[src/rtl/pipe_hazard_ctrl.sv]
// Pipeline stall/flush controller: RAW hazard detection via Tuse/Tnew plus a
// busy sequencer for the multi-cycle mult/div unit and a saturating stall counter.
module pipe_hazard_ctrl #(
  parameter int MULT_CYCLES = 5,
  parameter int DIV_CYCLES  = 10
) (
  input  logic        clk,
  input  logic        reset,
  input  logic [4:0]  D_rs_addr,
  input  logic [4:0]  D_rt_addr,
  input  logic [1:0]  D_rs_tuse,
  input  logic [1:0]  D_rt_tuse,
  input  logic        D_md_use,
  input  logic [4:0]  E_wa,
  input  logic [1:0]  E_tnew,
  input  logic [4:0]  M_wa,
  input  logic [1:0]  M_tnew,
  input  logic        E_md_start,
  input  logic        E_md_div,
  output logic        F_en,
  output logic        D_en,
  output logic        E_flush,
  output logic        md_busy,
  output logic        md_err,
  output logic [15:0] stall_cnt
);

  localparam logic [3:0] MULT_LOAD = 4'(MULT_CYCLES);
  localparam logic [3:0] DIV_LOAD  = 4'(DIV_CYCLES);

  typedef enum logic {
    IDLE,
    BUSY
  } md_state_t;

  md_state_t  md_state;
  logic [3:0] md_cnt;
  logic       stall_rs;
  logic       stall_rt;
  logic       stall_md;
  logic       stall;

  // An operand stalls only if a producer still needs more cycles than D can wait.
  always_comb begin
    stall_rs = (D_rs_addr != 5'd0) &&
               (((D_rs_addr == E_wa) && (D_rs_tuse < E_tnew)) ||
                ((D_rs_addr == M_wa) && (D_rs_tuse < M_tnew)));
    stall_rt = (D_rt_addr != 5'd0) &&
               (((D_rt_addr == E_wa) && (D_rt_tuse < E_tnew)) ||
                ((D_rt_addr == M_wa) && (D_rt_tuse < M_tnew)));
    stall_md = D_md_use && (md_busy || E_md_start);
    stall    = stall_rs || stall_rt || stall_md;
  end

  assign F_en    = ~stall;
  assign D_en    = ~stall;
  assign E_flush = stall;
  assign md_busy = (md_state == BUSY);

  // Starts arriving while busy are dropped and flagged rather than restarting the count.
  always_ff @(posedge clk or negedge reset) begin
    if (!reset) begin
      md_state <= IDLE;
      md_cnt   <= 4'd0;
      md_err   <= 1'b0;
    end else begin
      case (md_state)
        IDLE: begin
          if (E_md_start) begin
            md_cnt   <= E_md_div ? DIV_LOAD : MULT_LOAD;
            md_state <= BUSY;
          end
        end
        BUSY: begin
          if (E_md_start) md_err <= 1'b1;
          if (md_cnt == 4'd1) begin
            md_cnt   <= 4'd0;
            md_state <= IDLE;
          end else begin
            md_cnt <= md_cnt - 4'd1;
          end
        end
        default: begin
          md_state <= IDLE;
          md_cnt   <= 4'd0;
        end
      endcase
    end
  end

  always_ff @(posedge clk or negedge reset) begin
    if (!reset) begin
      stall_cnt <= 16'd0;
    end else if (stall && (stall_cnt != 16'hFFFF)) begin
      stall_cnt <= stall_cnt + 16'd1;
    end
  end

endmodule

[config.mk]
export PLATFORM = asap7
export DESIGN_NAME = pipe_hazard_ctrl
export DESIGN_NICKNAME = d
export VERILOG_FILES = /design/src/rtl/pipe_hazard_ctrl.sv
export SDC_FILE = /design/constraint.sdc
export NUM_CORES = 1
export LEC_CHECK = 0
export BUFFER_PORTS_ARGS = -buffer_cell BUFx2_ASAP7_75t_R
export CELL_PAD_IN_SITES_DETAIL_PLACEMENT = 0
export CELL_PAD_IN_SITES_GLOBAL_PLACEMENT = 1
export CORE_UTILIZATION = 40
export CORNER = TC
export CTS_BUF_LIST = BUFx4_ASAP7_75t_R
export DETAILED_ROUTE_END_ITERATION = 10
export MAX_ROUTING_LAYER = M5
export PLACE_DENSITY_LB_ADDON = 0.2
export SLEW_MARGIN = 25
export SYNTH_ARGS = -nofsm -noshare
export SYNTH_HDL_FRONTEND = slang
export SYNTH_SLANG_ARGS = --single-unit
[constraint.sdc]
# times in ps, capacitances in fF
create_clock -name clk -period 1555 [get_ports clk]
set_input_delay 466.5 -clock clk [delete_from_list [all_inputs] [get_ports clk]]
set_output_delay 466.5 -clock clk [all_outputs]
set_load 1 [all_outputs]
Yosys cells after proc, flatten, opt, wreduce, memory -nomap -nowiden --
Index checks and enable logic that the tools add are counted.
Cells by class: add/subtract/negate cells 2, $lt $le $gt $ge 4, equal/unequal tests 7, multiplexer cells 7, bitwise operators 2, reductions and logical operators 16
Operator list (count):
- $eq 5x5->1 | 4
- $add 16x1->16 const B | 1
- $ne 16x16->1 const B | 1
- $mux 4 | 3
- $reduce_bool 5->1 | 2
- $logic_and 1x1->1 | 8
- $lt 2x2->1 | 4
- $pmux 4 s2 | 1
- $logic_or 1x1->1 | 5
- $eq 4x1->1 const B | 1
- $sub 4x1->4 const B | 1
- $mux 1 | 2
- $ne 2x2->1 const B | 1
- $not 1->1 | 2
- $pmux 1 s2 | 1
- $reduce_and 2->1 | 1
Word-level totals: flip-flop bits (word level) 22, input port bits 33, output and inout port bits 21, word-level logic and storage cells 42

Longest topological paths before layout --
Gate-level depths: netlist (run 1).
depth in word-level cells 7, depth in mapped cells 8, gate-level depth less buffers 7

Worst setup path before layout (run 1) --
No wires, ideal clock.
path type input to output, from in D_rt_tuse[1], to out F_en, arrival 680.1 ps, required time 1088.5 ps, path slack 408.4 ps, stages 7, buffers on the path 2, cell sequence INVx1 AO22x1 AND5x1 AO22x1 AOI211x1 BUFx2 BUFx2
On the way: cells in the longest elaborated chain, start to end 7, elaborated cells on any way between the ends 9, those cells by class order compare: 2; bitwise: 1; reduce/logical: 6
RTL lines:
- from (decl) | line 12 | input logic [1:0] D_rt_tuse,
- $lt 2x2->1 (on tied branches) | line 49, 50
- $logic_and 1x1->1 (on tied branches) | line 49, 50
- $logic_or 1x1->1 * | line 49 | (((D_rt_addr == E_wa) && (D_rt_tuse < E_tnew)) ||
- $logic_and 1x1->1 * | line 48 | stall_rt = (D_rt_addr != 5'd0) &&
- $logic_or 1x1->1 * (2 in a row) | line 52 | stall = stall_rs || stall_rt || stall_md;
- $not 1->1 *
- to (decl) | line 20 | output logic F_en,
Every way passes the cells marked *; elsewhere a longest branch is shown, timed or not.

Final worst setup path (run 1) --
from in D_rt_addr[0], to out E_flush
On the way: cells in the longest elaborated chain, start to end 6, elaborated cells on any way between the ends 9, those cells by class eq/ne: 2; reduce/logical: 7
RTL lines:
- from (decl) | line 10 | input logic [4:0] D_rt_addr,
- $eq 5x5->1 (on tied branches) | line 49, 50
- $logic_and 1x1->1 (on tied branches) | line 49, 50
- $logic_or 1x1->1 | line 49
- $logic_and 1x1->1 * | line 48
- $logic_or 1x1->1 * (2 in a row) | line 52
- to (decl) | line 22 | output logic E_flush,
Marked as above.

==> metrics.cfg, run 1 <==
[status]
status=finished clean

[floorplanning]
num_io_pins=54
coreArea_um2=54.3
die_y_um=9.51
die_x_um=9.51
row_count=27
start_util_pct=41.6
design.die.area_um2=90.5

[clock_tree]
clock-root-buffer=BUFx4
cts_tree=done
cts_buffer_depth=2
htreeDepth=1
cts.sinks=22
clock_latency_ps=53
cts.reportedPaths.clkPinSlew_ps=25
cts_setup_buffers=0
cts_resized=0
hold_buffers=0
numCtsBuffers=3

[cells_and_area]
fin_area_um2=28.9
final_common_cell=BUFx2
nets=261
final_cell_mix=BUFx2 (53), INVx1 (26), XNOR2x2 (26)
drive_gt1_share_pct=45.8
areaGrowthSynthToFinish_pct=28.1
num_antenna_cells=0

[sta]
fmax_mhz=819
max-slew-margin-rel_pct=36.9
skew_ps=2.58
fin_tns_setup_ps=0
setup_violations=0
finalHoldViolations=0
slew_viol_final=0
rsz0062_at_grt=no
fin_crit_sh_pct=78.5
setup_ws_ps=334
worst-slew-pin-transition_ps=202
timing.final.crit_period_ps=1221

[synthesis]
synth_top_area_share_pct=36.9
synth_top_area_cell=DFFASRHQNx1
syn_inst=153
synthTopCellsByArea=DFFASRHQNx1 (37%), XNOR2x2 (18%), XNOR2x1 (6.2%), INVx1 (5.0%), OA21x2 (3.6%)
yosysWarnings=1
syn_avg_cell_area_um2=0.148
synth.distinct_cells=29
yosysSeqAreaShare_pct=36.9
syn-cell-area_um2=22.6
ys_seq_elements=22

[power]
power.density_mw_per_mm2=2440
max-vdd-ir-drop_mv=0.551
leakagePower_nw=19.2
fin_total_pwr_w=0.0000706

[worst_setup_path]
startpoint_type=input port
critPathArrivalTime_ps=754
slowest_delay_ps=95
cpMostUsedCell=BUFx2
crit_type=input port to output pin
crit_chain=BUFx2 > XNOR2x2 > OA21x2 > AND4x1 > AO22x1 > AOI211x1 > INVx1 > BUFx2
rrSetupSlack_ps=1151
cp_top_family=compound AO/OA/AOI/OAI gates
path_buf_inv=3
cp_slowest_cell=AOI211x1
path_max_fanout=18
critPathRequiredTime_ps=1089
endpoint_kind=output pin

[global_routing]
first_global_vias=1615
grt-ovfl-total=0
grt_max_degree=23
track_usage_pct=7.93
grt_pass1_wl_um=701

[routing]
vias=1567
drt_iter0_drc=12
wirelength_um=425
wl_per_cell_um=1.51
drt_pass1_iterations=4
drcViolationCount=0
ant_nets=0
viasPerCell=5.58

[place]
place_ws_ps=337
gp_congestion=0.567
numPortBuffers=53
place_area_um2=28.6
hpwl_um=358

[hold_path]
hp-class=flip-flop to flip-flop

[flow_run]
cap_violations=0

-- report_power, final --
| group | internal [W] | total, W | switching, W |
|---|---|---|---|
| Combinational | 0.0000187 | 0.0000324 | 0.0000137 |
| Clock | 0.00000368 | 0.00000895 | 0.00000527 |
| Sequential | 0.0000231 | 0.0000293 | 0.00000622 |
| Total | 0.0000454 | 0.0000706 | 0.0000252 |
-- cells by family after synthesis --
logic type / after synthesis / share of synthesized area (%)
compound gates: 27 / 13.5
xor+xnor: 35 / 25.4
simple gates: 38 / 17.4
other cells: 1 / 0.194
flops: 22 / 36.9
buf+inv: 30 / 6.65
-- per-layer routing --
metal / wire (um) / up-vias / GRT usage, %
M1: - / 631 / -
M2: 158 / 815 / 12.8
M3: 209 / 95 / 12.5
M4: 36 / 26 / 2.07
M5: 20 / 0 / 2.35
M6: 0 / 0 / -
M7: 0 / - / -
-- cell type report --
cell class | count | area, um^2
Timing Repair Buffer | 53 | 3.86
Multi-Input combinational cell | 100 | 12.7
Tie cell | 22 | 0.962
Sequential cell | 22 | 8.34
Clock buffer | 3 | 0.306
Clock inverter | 1 | 0.0583
Fill cell | 319 | 25.4
Inverter | 26 | 1.14
Tap cell | 54 | 1.57
-- synthesized netlist by cell type --
cell type,number
INVx1,26
XNOR2x2,26
DFFASRHQNx1,22
OR3x1,9
OA21x2,8
XNOR2x1,8
AO21x1,6
OR4x1,6
AO22x1,5
AND2x2,4
AND5x1,4
BUFx2,3
NOR2x1,3
OA211x2,3
OR5x1,3
AOI21x1,2
NOR2x2,2
OR4x2,2
AND3x1,1
AND4x1,1
AOI211x1,1
AOI22x1,1
BUFx6f,1
NAND2x1,1
NOR3x1,1
OAI22x1,1
OR5x2,1
TIEHIx1,1
XOR2x2,1
-- tightest hold or removal path: cells and delay by family, from the launching register on --
| kind | cells | cell delay [ps] |
|---|---|---|
| buffers and inverters | 1 | 10 |
| flip-flops | 1 | 55 |
| AO/OA/AOI/OAI | 1 | 18 |
-- state kept, by name (all words and copies together), names as in the netlist --
signal     cells
md_cnt         4
md_busy        1
md_err         1
stall_cnt     16
-- per-stage QoR --
| step | hold slack (ps) | util [%] | cells |
|---|---|---|---|
| detailed placement | 68.0 | 52.6 | 277 |
| CTS | 67.3 | 53.3 | 281 |
| global route | 69.7 | 53.3 | 281 |
| global placement | 67.7 | 52.6 | 277 |
| finish | 66.4 | 53.3 | 281 |
| floorplan | 63.9 | - | 174 |
-- final timing paths --
path                         startpoint            to  depth (start not counted)
min                              md_err        md_err                          2
min in group asynchronous         reset  stall_cnt[9]                          1
max                        D_rt_addr[0]       E_flush                          8
min reg2reg                      md_err        md_err                          2
max reg2reg                stall_cnt[0]  stall_cnt[3]                          7
max in group asynchronous         reset     md_cnt[0]                          1
Note: power is estimated with default switching activity, not from simulation.
==> run 2: changes to the inputs <==
==> constraint.sdc (replaced) <==
# times in ps, capacitances in fF
create_clock -name clk -period 1280 [get_ports clk]
set_input_delay 384 -clock clk [delete_from_list [all_inputs] [get_ports clk]]
set_output_delay 384 -clock clk [all_outputs]
set_load 1 [all_outputs]
==> run 2 against run 1 <==
Against the previous run:
- flip-flop and latch count unchanged
- die area unchanged
- final cell count is 0.36% higher
- critical path type unchanged
==> metrics.cfg, run 2 (synthesis results as in run 1) <==
[status]
status=finished clean  ; unchanged

[worst_setup_path]
startpoint=D_rt_tuse[1]  ; was D_rt_addr[0]
r2r-end=stall_cnt[3]  ; unchanged
critPathRequiredTime_ps=896  ; was 1089 ps
startpoint_type=input port  ; unchanged
crit_chain=BUFx2 > INVx1 > AO22x1 > AND5x1 > AO22x1 > AOI211x1 > BUFx3 > INVx1 > BUFx2  ; was BUFx2 > XNOR2x2 > OA21x2 > AND4x1 > AO22x1 > AOI211x1 > INVx1 > BUFx2
critPathArrivalTime_ps=606  ; was 754 ps
slowest_delay_ps=41  ; was 95 ps
path_max_fanout=18  ; unchanged
cp_slowest_cell=AND5x1  ; was AOI211x1
r2r_start=stall_cnt[0]  ; unchanged
rr_worst_depth=7  ; unchanged
crit_type=input port to output pin  ; unchanged
critical_path.endpoint=E_flush  ; unchanged
rrSetupSlack_ps=879  ; was 1151 ps
endpoint_kind=output pin  ; unchanged

[routing]
ant_nets=0  ; unchanged
wl_m3_um=208  ; was 209 um
drt_pass1_iterations=3  ; was 4
vias=1590  ; was 1,567
drcViolationCount=0  ; unchanged
wirelength_um=425  ; unchanged
drt_iter0_drc=20  ; was 12
viasPerCell=5.64  ; was 5.58
wl_per_cell_um=1.51  ; about the same
wl_m4_um=29  ; was 36 um
m2Wirelength_um=167  ; was 158 um

[cells_and_area]
fin_area_um2=29.0  ; was 28.9 um^2
largest_register_ffs=16  ; unchanged
nets=262  ; was 261
final_common_cell=BUFx2  ; unchanged
top_regs=stall_cnt (16), md_cnt (4)  ; unchanged
areaGrowthSynthToFinish_pct=28.5  ; was 28.1%
final_util_pct=53.4  ; was 53.3%
num_antenna_cells=0  ; unchanged
largest-register=stall_cnt  ; unchanged
num-fill-cells=323  ; was 319
drive_gt1_share_pct=46.1  ; was 45.8%
final_cell_mix=BUFx2 (53), INVx1 (26), XNOR2x2 (26)  ; unchanged

[clock_tree]
hold_buffers=0  ; unchanged
cts.sinks=22  ; unchanged
cts.reportedPaths.clkPinSlew_ps=24  ; was 25 ps
cts_buffer_depth=2  ; unchanged
cts_resized=0  ; unchanged
cts_setup_buffers=0  ; unchanged
htreeDepth=1  ; unchanged
clock-root-buffer=BUFx4  ; unchanged
cts_tree=done  ; unchanged
clock_latency_ps=53  ; about the same
numCtsBuffers=3  ; unchanged

[sta]
slew_viol_final=0  ; unchanged
max-slew-margin-rel_pct=69.4  ; was 36.9%
fin_crit_sh_pct=77.4
setup_violations=0  ; unchanged
rsz0062_at_grt=no  ; unchanged
worst-slew-pin-transition_ps=98.0  ; was 202 ps
fmax_mhz=1010
skew_ps=2.57  ; was 2.58 ps
setup_ws_ps=290  ; was 334 ps
timing.final.crit_period_ps=990
fin_tns_setup_ps=0  ; unchanged
finalHoldViolations=0  ; unchanged

[place]
hpwl_um=355  ; was 358 um
place_area_um2=28.7  ; was 28.6 um^2
numPortBuffers=53  ; unchanged
gp_congestion=0.557  ; was 0.567
place_ws_ps=289  ; was 337 ps

[floorplanning]
die_x_um=9.51  ; unchanged
die_y_um=9.51  ; unchanged
row_count=27  ; unchanged
start_util_pct=41.6  ; unchanged
coreArea_um2=54.3  ; unchanged
num_io_pins=54  ; unchanged
design.die.area_um2=90.5  ; unchanged

[power]
power.density_mw_per_mm2=2960  ; was 2440 mW/mm^2
leakagePower_nw=19.3  ; was 19.2 nW
max-vdd-ir-drop_mv=0.595  ; was 0.551 mV

[global_routing]
grt-ovfl-total=0  ; unchanged
grt_max_degree=23  ; unchanged
grt_pass1_wl_um=712  ; was 701 um
first_global_vias=1589  ; was 1,615
track_usage_pct=7.97  ; was 7.93%

[hold_path]
hp-class=flip-flop to flip-flop  ; unchanged

[flow_run]
cap_violations=0  ; unchanged

run 2: cell count changes in the layout (fill, tap and decap cells not counted):
| cell | delta |
|---|---|
| BUFx3 | +1 |
run 2: layout make-up:
class	instances	area, um^2	area share, %
tap	54	1.57	5.42
timing repair buffer	54	3.95	13.6
clock inverter	1	0.0583	0.201
multi-input combinational	100	12.7	43.7
inverter	26	1.14	3.92
sequential	22	8.34	28.7
clock buffer	3	0.306	1.05
tie	22	0.962	3.31
run 2: how the worst min path moves through the flow:
| stage | startpoint | endpoint | slack [ps] | cells past startpoint |
|---|---|---|---|---|
| final | md_err | md_err | 67 | 2 |
| after CTS | md_err | md_err | 68 | 2 |
| after detailed placement | md_err | md_err | 69 | 2 |
| after global placement | md_err | md_err | 68 | 2 |
| after global routing | md_busy | md_busy | 71 | 1 |
| after floorplan | md_busy | md_busy | 64 | 1 |
run 2: critical path: cells and delay by family:
family / cells / cell delay, ps
AO/OA/AOI/OAI: 3 / 71
buffers and inverters: 5 / 106
AND/OR/NAND/NOR: 1 / 41
run 2: through the flow:
step	instances	total power, W	hold WS [ps]
floorplan	174	0.0000645	63.9
global placement	278	0.0000757	67.7
detailed placement	278	0.0000760	68.6
CTS	282	0.0000867	67.9
global route	282	0.0000897	71.0
finish	282	0.0000858	67.5
run 2: metal layers:
metal / global-route usage [%] / vias up / share of wire [%]
M7: - / - / 0
M2: 13.5 / 846 / 39
M6: - / 0 / 0
M5: 2.11 / 0 / 4.5
M1: - / 637 / -
M3: 12.5 / 83 / 49
M4: 1.65 / 24 / 6.8
run 2: power breakdown:
part           switching [W]  internal (W)   total, W
logic              0.0000169     0.0000228  0.0000397
clock network     0.00000631    0.00000447  0.0000108
registers         0.00000732     0.0000280  0.0000353
